--- src/rtl/cache_refill_if.sv ---
// Bundle of the miss, memory-bus and way-write signals of cache_refill_ctrl.
// The master modport is the refill engine; the slave modport is its surroundings.
interface cache_refill_if #(
   parameter int INDEX_WIDTH = 7,
   parameter int TAG_WIDTH   = 20,
   parameter int LINE_WIDTH  = 128,
   parameter int BEAT_WIDTH  = 32
);
   localparam int BEATS      = LINE_WIDTH / BEAT_WIDTH;
   localparam int BCNT_WIDTH = (BEATS > 1) ? $clog2(BEATS) : 1;
   localparam int ADDR_WIDTH = TAG_WIDTH + INDEX_WIDTH + $clog2(LINE_WIDTH / 8);

   logic                          i_cr_miss_vld;
   logic                          o_cr_miss_rdy;
   logic [INDEX_WIDTH-1:0]        i_cr_miss_idx;
   logic [TAG_WIDTH-1:0]          i_cr_miss_tag;
   logic [BCNT_WIDTH-1:0]         i_cr_miss_woff;
   logic                          o_cr_mem_req_vld;
   logic                          i_cr_mem_req_rdy;
   logic [ADDR_WIDTH-1:0]         o_cr_mem_addr;
   logic                          i_cr_mem_rsp_vld;
   logic                          o_cr_mem_rsp_rdy;
   logic [BEAT_WIDTH-1:0]         i_cr_mem_rsp_data;
   logic                          i_cr_mem_rsp_err;
   logic                          o_cr_wren;
   logic [INDEX_WIDTH-1:0]        o_cr_widx;
   logic [TAG_WIDTH+LINE_WIDTH-1:0] o_cr_wdata;
   logic                          o_cr_done;
   logic                          o_cr_err;
   logic                          o_cr_fwd_vld;
   logic [BEAT_WIDTH-1:0]         o_cr_fwd_data;

   modport master (
      input  i_cr_miss_vld, i_cr_miss_idx, i_cr_miss_tag, i_cr_miss_woff,
      input  i_cr_mem_req_rdy, i_cr_mem_rsp_vld, i_cr_mem_rsp_data, i_cr_mem_rsp_err,
      output o_cr_miss_rdy, o_cr_mem_req_vld, o_cr_mem_addr, o_cr_mem_rsp_rdy,
      output o_cr_wren, o_cr_widx, o_cr_wdata, o_cr_done, o_cr_err,
      output o_cr_fwd_vld, o_cr_fwd_data
   );

   modport slave (
      output i_cr_miss_vld, i_cr_miss_idx, i_cr_miss_tag, i_cr_miss_woff,
      output i_cr_mem_req_rdy, i_cr_mem_rsp_vld, i_cr_mem_rsp_data, i_cr_mem_rsp_err,
      input  o_cr_miss_rdy, o_cr_mem_req_vld, o_cr_mem_addr, o_cr_mem_rsp_rdy,
      input  o_cr_wren, o_cr_widx, o_cr_wdata, o_cr_done, o_cr_err,
      input  o_cr_fwd_vld, o_cr_fwd_data
   );
endinterface

--- src/rtl/cache_refill_ctrl.sv ---
// Cache line refill engine: one miss at a time, line read, beat collection, single way write.
// Define CACHE_REFILL_CWF_EN for critical-word-first requests and forwarding of the first beat.
module cache_refill_ctrl #(
   parameter int INDEX_WIDTH = 7,
   parameter int TAG_WIDTH   = 20,
   parameter int LINE_WIDTH  = 128,
   parameter int BEAT_WIDTH  = 32
) (
   input logic            clk,
   input logic            rst_n,
   cache_refill_if.master bus
);
   localparam int BEATS      = LINE_WIDTH / BEAT_WIDTH;
   localparam int BCNT_WIDTH = (BEATS > 1) ? $clog2(BEATS) : 1;
   localparam int OFF_WIDTH  = $clog2(LINE_WIDTH / 8);
   localparam int ADDR_WIDTH = TAG_WIDTH + INDEX_WIDTH + OFF_WIDTH;
   localparam logic [BCNT_WIDTH-1:0] LAST_BEAT = BCNT_WIDTH'(BEATS - 1);

   typedef enum logic [2:0] {IDLE, REQ, FILL, WRITE, FAIL} state_t;

   state_t                  state;
   logic                    miss_rdy;
   logic                    req_vld;
   logic                    rsp_rdy;
   logic                    wren;
   logic                    done;
   logic                    err;
   logic                    err_seen;
   logic [INDEX_WIDTH-1:0]  idx_q;
   logic [TAG_WIDTH-1:0]    tag_q;
   logic [ADDR_WIDTH-1:0]   addr_q;
   logic [LINE_WIDTH-1:0]   line_q;
   logic [BCNT_WIDTH-1:0]   bcnt;
   logic [BCNT_WIDTH-1:0]   bcnt_next;
   logic [BCNT_WIDTH-1:0]   beat_num;
   logic [BCNT_WIDTH-1:0]   bcnt_start;
   logic [OFF_WIDTH-1:0]    addr_low;
   logic                    beat_err;

`ifdef CACHE_REFILL_CWF_EN
   // Memory wraps the burst from the requested word, so the buffer slot starts there too.
   localparam int BYTE_SHIFT = $clog2(BEAT_WIDTH / 8);
   logic fwd_vld;
   assign bcnt_start = bus.i_cr_miss_woff;
   assign addr_low   = OFF_WIDTH'(bus.i_cr_miss_woff) << BYTE_SHIFT;
   assign fwd_vld    = (state == FILL) && bus.i_cr_mem_rsp_vld && (beat_num == '0);
   assign bus.o_cr_fwd_vld  = fwd_vld;
   assign bus.o_cr_fwd_data = fwd_vld ? bus.i_cr_mem_rsp_data : '0;
`else
   assign bcnt_start = '0;
   assign addr_low   = '0;
   assign bus.o_cr_fwd_vld  = 1'b0;
   assign bus.o_cr_fwd_data = '0;
`endif

   assign bcnt_next = (bcnt == LAST_BEAT) ? '0 : bcnt + 1'b1;
   assign beat_err  = err_seen | bus.i_cr_mem_rsp_err;

   // Single FSM; every handshake and write-port output is a register updated on the state transition.
   always_ff @(posedge clk or negedge rst_n) begin
      if (!rst_n) begin
         state    <= IDLE;
         miss_rdy <= 1'b1;
         req_vld  <= 1'b0;
         rsp_rdy  <= 1'b0;
         wren     <= 1'b0;
         done     <= 1'b0;
         err      <= 1'b0;
         err_seen <= 1'b0;
         idx_q    <= '0;
         tag_q    <= '0;
         addr_q   <= '0;
         line_q   <= '0;
         bcnt     <= '0;
         beat_num <= '0;
      end else begin
         wren <= 1'b0;
         done <= 1'b0;
         err  <= 1'b0;
         case (state)
            IDLE: begin
               if (bus.i_cr_miss_vld) begin
                  idx_q    <= bus.i_cr_miss_idx;
                  tag_q    <= bus.i_cr_miss_tag;
                  addr_q   <= {bus.i_cr_miss_tag, bus.i_cr_miss_idx, addr_low};
                  bcnt     <= bcnt_start;
                  beat_num <= '0;
                  err_seen <= 1'b0;
                  miss_rdy <= 1'b0;
                  req_vld  <= 1'b1;
                  state    <= REQ;
               end
            end
            REQ: begin
               if (bus.i_cr_mem_req_rdy) begin
                  req_vld <= 1'b0;
                  rsp_rdy <= 1'b1;
                  state   <= FILL;
               end
            end
            FILL: begin
               if (bus.i_cr_mem_rsp_vld) begin
                  line_q[bcnt*BEAT_WIDTH +: BEAT_WIDTH] <= bus.i_cr_mem_rsp_data;
                  bcnt     <= bcnt_next;
                  beat_num <= beat_num + 1'b1;
                  err_seen <= beat_err;
                  // The last beat's own error decides the outcome as well as any earlier one.
                  if (beat_num == LAST_BEAT) begin
                     rsp_rdy <= 1'b0;
                     done    <= 1'b1;
                     if (beat_err) begin
                        err   <= 1'b1;
                        state <= FAIL;
                     end else begin
                        wren  <= 1'b1;
                        state <= WRITE;
                     end
                  end
               end
            end
            WRITE, FAIL: begin
               miss_rdy <= 1'b1;
               state    <= IDLE;
            end
            default: begin
               miss_rdy <= 1'b1;
               req_vld  <= 1'b0;
               rsp_rdy  <= 1'b0;
               state    <= IDLE;
            end
         endcase
      end
   end

   assign bus.o_cr_miss_rdy    = miss_rdy;
   assign bus.o_cr_mem_req_vld = req_vld;
   assign bus.o_cr_mem_addr    = addr_q;
   assign bus.o_cr_mem_rsp_rdy = rsp_rdy;
   assign bus.o_cr_wren        = wren;
   assign bus.o_cr_widx        = idx_q;
   assign bus.o_cr_wdata       = {tag_q, line_q};
   assign bus.o_cr_done        = done;
   assign bus.o_cr_err         = err;
endmodule

--- src/flat_wrapper.sv ---
// flat-port wrapper written by rule: the top's interface ports become plain ports
module cache_refill_ctrl_flat 
#(
   parameter int INDEX_WIDTH = 7,
   parameter int TAG_WIDTH   = 20,
   parameter int LINE_WIDTH  = 128,
   parameter int BEAT_WIDTH  = 32
)
  (clk, rst_n, bus_i_cr_miss_vld, bus_i_cr_miss_idx, bus_i_cr_miss_tag, bus_i_cr_miss_woff, bus_i_cr_mem_req_rdy, bus_i_cr_mem_rsp_vld, bus_i_cr_mem_rsp_data, bus_i_cr_mem_rsp_err, bus_o_cr_miss_rdy, bus_o_cr_mem_req_vld, bus_o_cr_mem_addr, bus_o_cr_mem_rsp_rdy, bus_o_cr_wren, bus_o_cr_widx, bus_o_cr_wdata, bus_o_cr_done, bus_o_cr_err, bus_o_cr_fwd_vld, bus_o_cr_fwd_data);
  cache_refill_if #(.INDEX_WIDTH(INDEX_WIDTH), .TAG_WIDTH(TAG_WIDTH), .LINE_WIDTH(LINE_WIDTH), .BEAT_WIDTH(BEAT_WIDTH)) bus_i ();
  input logic clk;
  input logic rst_n;
  input wire logic [$bits(bus_i.i_cr_miss_vld)-1:0] bus_i_cr_miss_vld;
  input wire logic [$bits(bus_i.i_cr_miss_idx)-1:0] bus_i_cr_miss_idx;
  input wire logic [$bits(bus_i.i_cr_miss_tag)-1:0] bus_i_cr_miss_tag;
  input wire logic [$bits(bus_i.i_cr_miss_woff)-1:0] bus_i_cr_miss_woff;
  input wire logic [$bits(bus_i.i_cr_mem_req_rdy)-1:0] bus_i_cr_mem_req_rdy;
  input wire logic [$bits(bus_i.i_cr_mem_rsp_vld)-1:0] bus_i_cr_mem_rsp_vld;
  input wire logic [$bits(bus_i.i_cr_mem_rsp_data)-1:0] bus_i_cr_mem_rsp_data;
  input wire logic [$bits(bus_i.i_cr_mem_rsp_err)-1:0] bus_i_cr_mem_rsp_err;
  output wire logic [$bits(bus_i.o_cr_miss_rdy)-1:0] bus_o_cr_miss_rdy;
  output wire logic [$bits(bus_i.o_cr_mem_req_vld)-1:0] bus_o_cr_mem_req_vld;
  output wire logic [$bits(bus_i.o_cr_mem_addr)-1:0] bus_o_cr_mem_addr;
  output wire logic [$bits(bus_i.o_cr_mem_rsp_rdy)-1:0] bus_o_cr_mem_rsp_rdy;
  output wire logic [$bits(bus_i.o_cr_wren)-1:0] bus_o_cr_wren;
  output wire logic [$bits(bus_i.o_cr_widx)-1:0] bus_o_cr_widx;
  output wire logic [$bits(bus_i.o_cr_wdata)-1:0] bus_o_cr_wdata;
  output wire logic [$bits(bus_i.o_cr_done)-1:0] bus_o_cr_done;
  output wire logic [$bits(bus_i.o_cr_err)-1:0] bus_o_cr_err;
  output wire logic [$bits(bus_i.o_cr_fwd_vld)-1:0] bus_o_cr_fwd_vld;
  output wire logic [$bits(bus_i.o_cr_fwd_data)-1:0] bus_o_cr_fwd_data;
  assign bus_i.i_cr_miss_vld = bus_i_cr_miss_vld;
  assign bus_i.i_cr_miss_idx = bus_i_cr_miss_idx;
  assign bus_i.i_cr_miss_tag = bus_i_cr_miss_tag;
  assign bus_i.i_cr_miss_woff = bus_i_cr_miss_woff;
  assign bus_i.i_cr_mem_req_rdy = bus_i_cr_mem_req_rdy;
  assign bus_i.i_cr_mem_rsp_vld = bus_i_cr_mem_rsp_vld;
  assign bus_i.i_cr_mem_rsp_data = bus_i_cr_mem_rsp_data;
  assign bus_i.i_cr_mem_rsp_err = bus_i_cr_mem_rsp_err;
  assign bus_o_cr_miss_rdy = bus_i.o_cr_miss_rdy;
  assign bus_o_cr_mem_req_vld = bus_i.o_cr_mem_req_vld;
  assign bus_o_cr_mem_addr = bus_i.o_cr_mem_addr;
  assign bus_o_cr_mem_rsp_rdy = bus_i.o_cr_mem_rsp_rdy;
  assign bus_o_cr_wren = bus_i.o_cr_wren;
  assign bus_o_cr_widx = bus_i.o_cr_widx;
  assign bus_o_cr_wdata = bus_i.o_cr_wdata;
  assign bus_o_cr_done = bus_i.o_cr_done;
  assign bus_o_cr_err = bus_i.o_cr_err;
  assign bus_o_cr_fwd_vld = bus_i.o_cr_fwd_vld;
  assign bus_o_cr_fwd_data = bus_i.o_cr_fwd_data;
  cache_refill_ctrl #(.INDEX_WIDTH(INDEX_WIDTH), .TAG_WIDTH(TAG_WIDTH), .LINE_WIDTH(LINE_WIDTH), .BEAT_WIDTH(BEAT_WIDTH)) u_core (.clk(clk), .rst_n(rst_n), .bus(bus_i));
endmodule
--- config.mk ---
export PLATFORM = asap7
export DESIGN_NAME = cache_refill_ctrl_flat
export DESIGN_NICKNAME = d
export VERILOG_FILES = /design/src/rtl/cache_refill_if.sv /design/src/rtl/cache_refill_ctrl.sv /design/src/flat_wrapper.sv
export SDC_FILE = /design/constraint.sdc
export NUM_CORES = 1
export LEC_CHECK = 0
export BUFFER_PORTS_ARGS = -buffer_cell BUFx4_ASAP7_75t_R
export CAP_MARGIN = 20
export CORE_ASPECT_RATIO = 1.4
export CORE_MARGIN = 1.5
export CORE_UTILIZATION = 56
export CORNER = WC
export CTS_CLUSTER_SIZE = 10
export DETAILED_ROUTE_END_ITERATION = 16
export PLACE_DENSITY_LB_ADDON = 0.2
export SLEW_MARGIN = 20
export SYNTH_ARGS = -nofsm -noshare
export SYNTH_HDL_FRONTEND = slang
export SYNTH_SLANG_ARGS = --single-unit
--- constraint.sdc ---
# times in ps, capacitances in fF
create_clock -name clk -period 1060 [get_ports clk]
set_input_delay 53 -clock clk [delete_from_list [all_inputs] [get_ports clk]]
set_output_delay 53 -clock clk [all_outputs]
set_load 2 [all_outputs]
==> results.json, run 1 <==
{
  "track_usage": 0.115,
  "gr-usage-m3": 0.247,
  "rows": 62,
  "synth_cell_types": 28,
  "path_clk_slew_ps": 24,
  "hold_path_class": "primary input to flip-flop",
  "r2r_start": "u_core.state[1]",
  "design_area_um2": 159,
  "endpoint_kind": "flip-flop",
  "firstDrtPassIters": 3,
  "grt_pass1_wl_mm": 4.39,
  "power.leakage_nw": 1660,
  "vias": 8824,
  "grt_pass1_vias": 8338,
  "slew_headroom": 0.262,
  "outcome": "completed",
  "maxCapViolations": 0,
  "final_cells": 1456,
  "netlist_area_um2": 115,
  "place_congestion": 0.563,
  "grt_max_degree": 76,
  "cts_buffers": 17,
  "cts_tree": "built",
  "die_width_um": 15.1,
  "cts_sinks": 169,
  "io_pins": 292,
  "post-place-cells": 1292,
  "area_growth_pct": 38.5,
  "synth_seq_cells": 169,
  "timing.final.max_slew_violations": 0,
  "cp_data_arrival_time_ps": 730,
  "power_mw": 0.794,
  "route.detailed.drc": 0,
  "clock_path_buffers": 2,
  "synth.yosys.seq_area_share": 0.558,
  "dp.final_hpwl_mm": 1.95,
  "die_h_um": 19.9,
  "setup_viol": 0,
  "diodes": 0,
  "avgSynthCellArea_um2": 0.141,
  "setup-tns-final_ps": 0,
  "routed_wirelength_mm": 2.85,
  "hold_viol": 0,
  "required_ps": 1153,
  "startpoint": "u_core.state[1]",
  "fmax_mhz": 1570,
  "m4_usage": 0.0526,
  "vias_per_cell": 6.06,
  "dieArea_um2": 301,
  "min-delay-start": "bus_i_cr_mem_rsp_vld",
  "drt_iter0_drc": 186,
  "routedWlPerCell_um": 1.96,
  "async_flop_share": 1.00,
  "ant_nets": 0,
  "rsz0062_at_grt": "no",
  "syn_inst": 812,
  "place_area_um2": 144,
  "skew_ps": 7.98,
  "initial_core_util": 0.569,
  "tightestPinTransition_ps": 236,
  "power_density_nw_per_um2": 4990,
  "min_period_ps": 637,
  "root_buffer": "BUFx4",
  "clk_latency_ps": 125,
  "path_max_fanout": 33,
  "crit_type": "flip-flop to flip-flop",
  "core_area_um2": 202,
  "ir_drop_uv": 2330,
  "start_kind": "flip-flop",
  "finalCritPeriodShare": 0.601,
  "place_ws_ps": 434,
  "overflow": 0,
  "grt.busiest_layer": "M3",
  "ys.flop_type": "DFFASRHQNx1",
  "yosys_warnings": 1,
  "h-tree-depth": 4,
  "layout-drive-gt1-share": 0.375,
  "fin_ws_ps": 423,
  "nets": 1386,
  "grt_util_m2": 0.229,
  "port-buffer-count": 252
}
-- repair_timing --
action,CTS,global route
hold endpoints to repair,225,71
setup buffers,0,0
hold buffers,98,32
-- critical path, cell delays in order, from the launching register on --
cell         delay, ps
DFFASRHQNx1        154
INVx1               55
AND4x2             101
NAND2x1            121
BUFx2              114
AO21x1              50
-- power breakdown --
part / internal (mW) / leakage, nW / switching (mW)
Combinational: 0.211 / 1160 / 0.175
Sequential: 0.241 / 398 / 0.0424
Clock: 0.0671 / 97.9 / 0.0547
-- path summary, 6_finish.rpt --
kind | slack (ps) | depth (start not counted) | end
worst max-delay path | 423 | 5 | u_core.line_q[122]
worst min-delay path | 5 | 4 | u_core.state[1]
worst max register to register | 423 | 5 | u_core.line_q[122]
worst min register to register | 91 | 1 | u_core.beat_num[1]
max in group asynchronous | 937 | 4 | u_core.line_q[12]
min in group asynchronous | 19 | 4 | u_core.bus.o_cr_done
-- cell usage in the layout, fill, tap and decap left out, drive strengths merged --
cell | synthesis | routed
AOI21 | 2 | 2
AND2 | 2 | 2
AOI211 | 1 | 1
OR3 | 3 | 3
BUF | 108 | 415
AND4 | 5 | 5
AO32 | 1 | 1
TIELO | 1 | 37
TIEHI | 1 | 169
NAND2 | 74 | 74
AND3 | 68 | 68
NOR2 | 30 | 30
OAI22 | 1 | 1
AO33 | 1 | 1
AO21 | 96 | 96
OR4 | 1 | 1
OR5 | 2 | 2
DFFASRHQN | 169 | 169
OR2 | 2 | 2
INV | 171 | 180
OAI21 | 5 | 5
OA21 | 68 | 68
-- through the flow --
stage | utilization | hold slack (ps)
final | 0.789 | 4.71
after global routing | 0.789 | 0.693
after CTS | 0.775 | 0.0707
after detailed placement | 0.714 | 80.2
after global placement | 0.714 | 79.9
after floorplan | - | 10.2
-- registers in the layout (all words and copies together), names as in the netlist --
name,count
u_core.bcnt,2
u_core.bus.o_cr_wren,1
u_core.bus.o_cr_miss_rdy,1
u_core.err_seen,1
u_core.bus.o_cr_widx,6
u_core.bus.o_cr_mem_rsp_rdy,1
u_core.bus.o_cr_mem_req_vld,1
u_core.state,3
u_core.tag_q,20
u_core.bus.o_cr_mem_addr,1
u_core.line_q,128
u_core.bus.o_cr_done,1
u_core.bus.o_cr_err,1
u_core.beat_num,2
-- cells in the mapped netlist (3+ instances only) --
library cell / instances / area (um^2)
BUFx6f: 5 / 0.729
OA21x2: 68 / 6.94
OAI21x1: 5 / 0.583
DFFASRHQNx1: 169 / 64.1
NOR2x1: 30 / 2.62
BUFx4f: 6 / 0.700
OR3x1: 3 / 0.262
INVx1: 170 / 7.44
AO21x1: 96 / 8.40
BUFx12f: 6 / 1.57
BUFx3: 14 / 1.22
AND4x1: 3 / 0.306
BUFx2: 77 / 5.61
AND3x1: 68 / 5.95
NAND2x1: 74 / 6.47
-- cell families after synthesis --
kind of cell | Yosys count | synth area share
simple gates | 187 | 0.144
flops | 169 | 0.558
buf+inv | 279 | 0.151
other cells | 2 | 0.000762
compound gates | 175 | 0.146
-- per-layer routing --
layer | part of all wire | wire length (um)
M2 | 0.31 | 880
M3 | 0.51 | 1470
M4 | 0.12 | 353
M5 | 0.053 | 150
M6 | 0 | 0
M7 | 0 | 0
-- final cells by class --
type | count | area (um^2)
Sequential cell | 169 | 64.1
Fill cell | 941 | 42.6
Timing Repair Buffer | 392 | 36.5
Multi-Input combinational cell | 362 | 33.3
Tie cell | 206 | 9.01
Inverter | 171 | 7.49
Clock buffer | 23 | 4.24
Tap cell | 124 | 3.62
Clock inverter | 9 | 0.773
Note: power is estimated with default switching activity, not from simulation.
==> run 2, diff against run 1 <==
--- a/config.mk
+++ b/config.mk
@@ -9,7 +9,7 @@
 export CAP_MARGIN = 20
 export CORE_ASPECT_RATIO = 1.4
 export CORE_MARGIN = 1.5
-export CORE_UTILIZATION = 56
+export CORE_UTILIZATION = 47
 export CORNER = WC
 export CTS_CLUSTER_SIZE = 10
 export DETAILED_ROUTE_END_ITERATION = 16
==> constraint.sdc (replaced) <==
# times in ps, capacitances in fF
create_clock -name clk -period 564 [get_ports clk]
set_input_delay 28.2 -clock clk [delete_from_list [all_inputs] [get_ports clk]]
set_output_delay 28.2 -clock clk [all_outputs]
set_load 2 [all_outputs]
==> results.json, run 2 (synthesis results as in run 1) <==
{
  "core_area_um2": 242,
  "grt_max_degree": 78,
  "grt_pass1_wl_mm": 4.55,
  "setup_viol": 0,
  "cpMaxStageDelayCell": "DFFASRHQNx1",
  "design_area_um2": 163,
  "h-tree-depth": 4,
  "area_growth_pct": 41.7,
  "routedWlPerCell_um": 1.95,
  "min_period_ps": 478,
  "hold_viol": 0,
  "vias": 9038,
  "place_area_um2": 145,
  "io_pins": 292,
  "die_width_um": 16.2,
  "track_usage": 0.102,
  "worstPathCellList": "INVx1 -> AND4x2 -> BUFx2 -> AND3x1 -> AO21x1",
  "cp_data_arrival_time_ps": 573,
  "place_congestion": 0.568,
  "skew_ps": 7.76,
  "die_h_um": 21.5,
  "ant_nets": 0,
  "final_cells": 1516,
  "vias_per_cell": 5.96,
  "min_delay_path_depth": 4,
  "dieArea_um2": 348,
  "timing.final.max_slew_violations": 0,
  "path_max_fanout": 23,
  "rsz0062_at_grt": "no",
  "fmax_mhz": 2090,
  "cts_tree": "built",
  "layout-drive-gt1-share": 0.397,
  "clk_latency_ps": 125,
  "fillers": 1236,
  "layout_commonest_cell": "BUFx4",
  "port-buffer-count": 252,
  "initial_core_util": 0.474,
  "start_kind": "flip-flop",
  "maxCapViolations": 0,
  "required_ps": 658,
  "tightestPinTransition_ps": 173,
  "overflow": 0,
  "cts_buffers": 17,
  "cts_sinks": 169,
  "firstDrtPassIters": 4,
  "drt_iter0_drc": 219,
  "grt_pass1_vias": 8587,
  "rows": 68,
  "outcome": "completed",
  "route.detailed.drc": 0,
  "postCtsSetupBuffers": 0,
  "root_buffer": "BUFx4",
  "finalCritPeriodShare": 0.848,
  "setup-tns-final_ps": 0,
  "mostFrequentLayoutCells": "BUFx4 (252), BUFx2 (185), INVx1 (170)",
  "clock_path_buffers": 2,
  "r2r_cells": 5,
  "nets": 1435,
  "ir_drop_uv": 2590,
  "post-place-cells": 1316,
  "path_clk_slew_ps": 25,
  "ctsHoldBuffers": 160,
  "power.leakage_nw": 1710,
  "diodes": 0,
  "power_density_nw_per_um2": 9310,
  "regMostFlops": "u_core.line_q",
  "crit_type": "flip-flop to flip-flop",
  "routed_wirelength_mm": 2.96,
  "dp.final_hpwl_mm": 2.07,
  "slew_headroom": 0.460,
  "endpoint_kind": "flip-flop",
  "hold_path_class": "primary input to flip-flop",
  "worst_path_largest_cell_delay_ps": 123,
  "largest_reg_flops": 128
}
run 2: cell types whose count changed in the layout (fill, tap and decap cells not counted), moves of 2 or more:
cell   change
BUFx2     +50
BUFx5      -3
INVx4      -3
BUFx8      -2
BUFx3      +5
run 2: layout make-up:
| class | instances | area [um^2] | share of cell area |
|---|---|---|---|
| clock buffer | 26 | 4.52 | 0.0278 |
| tie | 206 | 9.01 | 0.0554 |
| timing repair buffer | 441 | 39.9 | 0.245 |
| tap | 136 | 3.97 | 0.0244 |
| clock inverter | 5 | 0.408 | 0.00251 |
| sequential | 169 | 64.1 | 0.394 |
| multi-input combinational | 362 | 33.3 | 0.205 |
| inverter | 171 | 7.49 | 0.0461 |
run 2: path summary, 6_finish.rpt:
check / startpoint / end / slack (ps)
min in group asynchronous: rst_n / u_core.line_q[97] / 26
max in group asynchronous: rst_n / u_core.bus.o_cr_miss_rdy / 421
max reg2reg: u_core.bcnt[0] / u_core.line_q[105] / 86
max: u_core.bcnt[0] / u_core.line_q[105] / 86
min reg2reg: u_core.beat_num[1] / u_core.beat_num[1] / 91
min: bus_i_cr_mem_rsp_data[3] / u_core.line_q[3] / 7
run 2: report_power, final:
part | leakage [nW] | total, mW | switching (mW) | internal, mW
combinational | 1210 | 0.758 | 0.340 | 0.417
clock | 96.7 | 0.229 | 0.0989 | 0.130
sequential | 398 | 0.528 | 0.0737 | 0.454
run 2: layer usage:
| metal | vias up | GRT usage | routed length (um) |
|---|---|---|---|
| M3 | 670 | 0.217 | 1510 |
| M7 | - | 0 | 0 |
| M2 | 4865 | 0.204 | 956 |
| M5 | 2 | 0.0310 | 139 |
| M6 | 0 | 0 | 0 |
| M4 | 159 | 0.0478 | 353 |
| M1 | 3342 | - | - |
run 2: worst max-delay path: cells and delay by family, from the launching register on:
family	cells	cell delay [ps]
simple gates	2	169
flops	1	123
buf+inv	2	123
compound gates	1	25
run 2: through the flow:
step | setup slack [ps] | power [mW] | utilization | hold WS (ps)
3_3_place_gp | 101 | 1.24 | 0.601 | 56.8
3_5_place_dp | 91.6 | 1.25 | 0.601 | 57.0
5_1_grt | 67.4 | 1.57 | 0.672 | 0.251
4_1_cts | 87.0 | 1.52 | 0.670 | 0.129
2_1_floorplan | 200 | 0.975 | - | -14.6
6_report | 85.6 | 1.51 | 0.672 | 6.59
==> run 3, diff against run 2 <==
--- a/config.mk
+++ b/config.mk
@@ -5,11 +5,12 @@
 export SDC_FILE = /design/constraint.sdc
 export NUM_CORES = 1
 export LEC_CHECK = 0
+export ABC_AREA = 1
 export BUFFER_PORTS_ARGS = -buffer_cell BUFx4_ASAP7_75t_R
 export CAP_MARGIN = 20
 export CORE_ASPECT_RATIO = 1.4
 export CORE_MARGIN = 1.5
-export CORE_UTILIZATION = 47
+export CORE_UTILIZATION = 54
 export CORNER = WC
 export CTS_CLUSTER_SIZE = 10
 export DETAILED_ROUTE_END_ITERATION = 16
==> constraint.sdc (replaced) <==
# times in ps, capacitances in fF
create_clock -name clk -period 460 [get_ports clk]
set_input_delay 23 -clock clk [delete_from_list [all_inputs] [get_ports clk]]
set_output_delay 23 -clock clk [all_outputs]
set_load 2 [all_outputs]
==> results.json, run 3 <==
{
  "outcome": "completed",
  "post-place-cells": 1472,
  "required_ps": 552,
  "grt_pass1_wl_mm": 5.09,
  "routedWlPerCell_um": 1.91,
  "min_period_ps": 440,
  "setup_viol": 0,
  "yosysMostFrequentCell": "INVx1",
  "grt_max_degree": 86,
  "wl_m3_mm": 1.61,
  "synth_seq_cells": 169,
  "avgSynthCellArea_um2": 0.140,
  "initial_core_util": 0.547,
  "power_density_nw_per_um2": 10600,
  "clock_path_buffers": 2,
  "routed_wirelength_mm": 3.19,
  "wl_m4_um": 358,
  "drt-m2-wl_mm": 1.11,
  "track_usage": 0.106,
  "ir_drop_uv": 4060,
  "cts_sinks": 169,
  "io_pins": 292,
  "yosysTopAreaCell": "DFFASRHQNx1",
  "area_growth_pct": 32.7,
  "mostFrequentLayoutCells": "BUFx4 (252), INVx1 (174), BUFx2 (172)",
  "grt_pass1_vias": 9477,
  "largest_reg_flops": 128,
  "layout_commonest_cell": "BUFx4",
  "dp.final_hpwl_mm": 2.22,
  "yosys_warnings": 1,
  "timing.final.max_slew_violations": 0,
  "firstDrtPassIters": 4,
  "synth_cell_types": 29,
  "endpoint_kind": "flip-flop",
  "overflow": 0,
  "port-buffer-count": 252,
  "place_congestion": 0.560,
  "path_max_fanout": 28,
  "final_cells": 1665,
  "fmax_mhz": 2270,
  "cp_data_arrival_time_ps": 532,
  "synth.yosys.seq_area_share": 0.457,
  "nets": 1579,
  "layout-drive-gt1-share": 0.330,
  "tightestPinTransition_ps": 203,
  "regMostFlops": "u_core.line_q",
  "place_ws_ps": 34.7,
  "root_buffer": "BUFx4",
  "dieArea_um2": 366,
  "ant_nets": 0,
  "ys.flop_type": "DFFASRHQNx1",
  "synthTopCellsByCount": "INVx1 (174), DFFASRHQNx1 (169), AO21x1 (155), NAND3x1 (130), BUFx2 (126)",
  "fin_ws_ps": 20.0,
  "core_area_um2": 256,
  "die_width_um": 16.6,
  "vias_per_cell": 6.12,
  "cts_tree": "built",
  "vias": 10200,
  "skew_ps": 7.83,
  "route.detailed.drc": 0,
  "setup-tns-final_ps": 0,
  "path_clk_slew_ps": 25,
  "hold_path_class": "primary input to flip-flop",
  "async_flop_share": 1.00,
  "maxCapViolations": 0,
  "power.leakage_nw": 1820,
  "yosys-top-cells-area": "DFFASRHQNx1 (46%), NAND3x1 (15%), AO21x1 (9.7%)",
  "cts_buffers": 17,
  "die_h_um": 22.1,
  "syn_inst": 999,
  "diodes": 0,
  "slew_headroom": 0.367,
  "rows": 70,
  "drt_iter0_drc": 189,
  "netlist_area_um2": 140,
  "whs_ps": 6.59,
  "finalCritPeriodShare": 0.956,
  "clk_latency_ps": 125,
  "start_kind": "flip-flop",
  "h-tree-depth": 4,
  "synth_top_area_frac": 0.457,
  "rsz0062_at_grt": "no",
  "crit_type": "flip-flop to flip-flop",
  "hold_viol": 0
}
==> run 3: cell count changes after synthesis, sizes merged, moves of 4 or more <==
cell,delta
NAND2,+58
INV,+5
AND4,-4
AND3,-67
BUF,+52
OAI21,+9
NAND3,+131
NOR2,+11
AO21,+59
OA21,-68
==> run 3: repair_timing <==
item                                   in CTS  in global routing
setup endpoints to repair                   0                 15
hold buffers                              158                  0
setup buffers                               0                  3
endpoints found under the hold margin     254                  0
==> run 3: cells by family after synthesis <==
group / after synthesis / synth area share
XOR/XNOR: 2 / 0.00229
AND/OR/NAND/NOR: 315 / 0.270
buffers and inverters: 336 / 0.155
flip-flops: 169 / 0.457
AO/OA/AOI/OAI: 175 / 0.114
other: 2 / 0.000624
==> run 3: where the power goes <==
group	leakage, nW	internal, mW	switching (mW)
sequential	443	0.550	0.0910
clock	97.4	0.153	0.129
combinational	1280	0.501	0.538
total	1820	1.20	0.758
==> run 3: path summary, 6_finish.rpt <==
kind | from | to | slack (ps) | depth (start not counted)
worst max-delay path | u_core.state[0] | u_core.tag_q[2] | 20 | 6
worst min-delay path | bus_i_cr_mem_rsp_err | u_core.bus.o_cr_wren | 7 | 5
worst max register to register | u_core.state[0] | u_core.tag_q[2] | 20 | 6
worst min register to register | u_core.bus.o_cr_mem_rsp_rdy | u_core.bus.o_cr_mem_rsp_rdy | 82 | 1
max in group asynchronous | rst_n | u_core.bus.o_cr_miss_rdy | 338 | 5
min in group asynchronous | rst_n | u_core.line_q[45] | 15 | 5
==> run 3: cell type report <==
| cell class | instances | area (um^2) |
|---|---|---|
| clock buffers | 23 | 4.21 |
| clock inverters | 9 | 0.787 |
| fillers | 1236 | 70.3 |
| inverters | 176 | 7.74 |
| multi-input cells | 492 | 54.2 |
| flip-flops and latches | 169 | 64.1 |
| well taps | 140 | 4.08 |
| tie cells | 206 | 9.01 |
| repair buffers | 450 | 41.8 |
==> run 3: worst max-delay path: stages (launching register included) <==
cell         delay (ps)
DFFASRHQNx1         124
NAND3x1              55
NOR2x1               67
BUFx6f               64
NOR2x1               27
AO21x1               30
BUFx2                29
==> run 3: metal layers <==
| layer | track usage | vias up |
|---|---|---|
| M7 | 0 | - |
| M6 | 0 | 0 |
| M5 | 0.0256 | 2 |
| M4 | 0.0401 | 144 |
| M3 | 0.219 | 716 |
| M2 | 0.233 | 5525 |
| M1 | - | 3802 |
==> run 3: metrics by stage <==
step	power [mW]	instance area (um^2)	util
2_1_floorplan	1.31	149	-
4_1_cts	1.97	186	0.725
5_1_grt	2.04	186	0.726
3_5_place_dp	1.64	169	0.660
6_report	1.96	186	0.726
3_3_place_gp	1.62	169	0.660
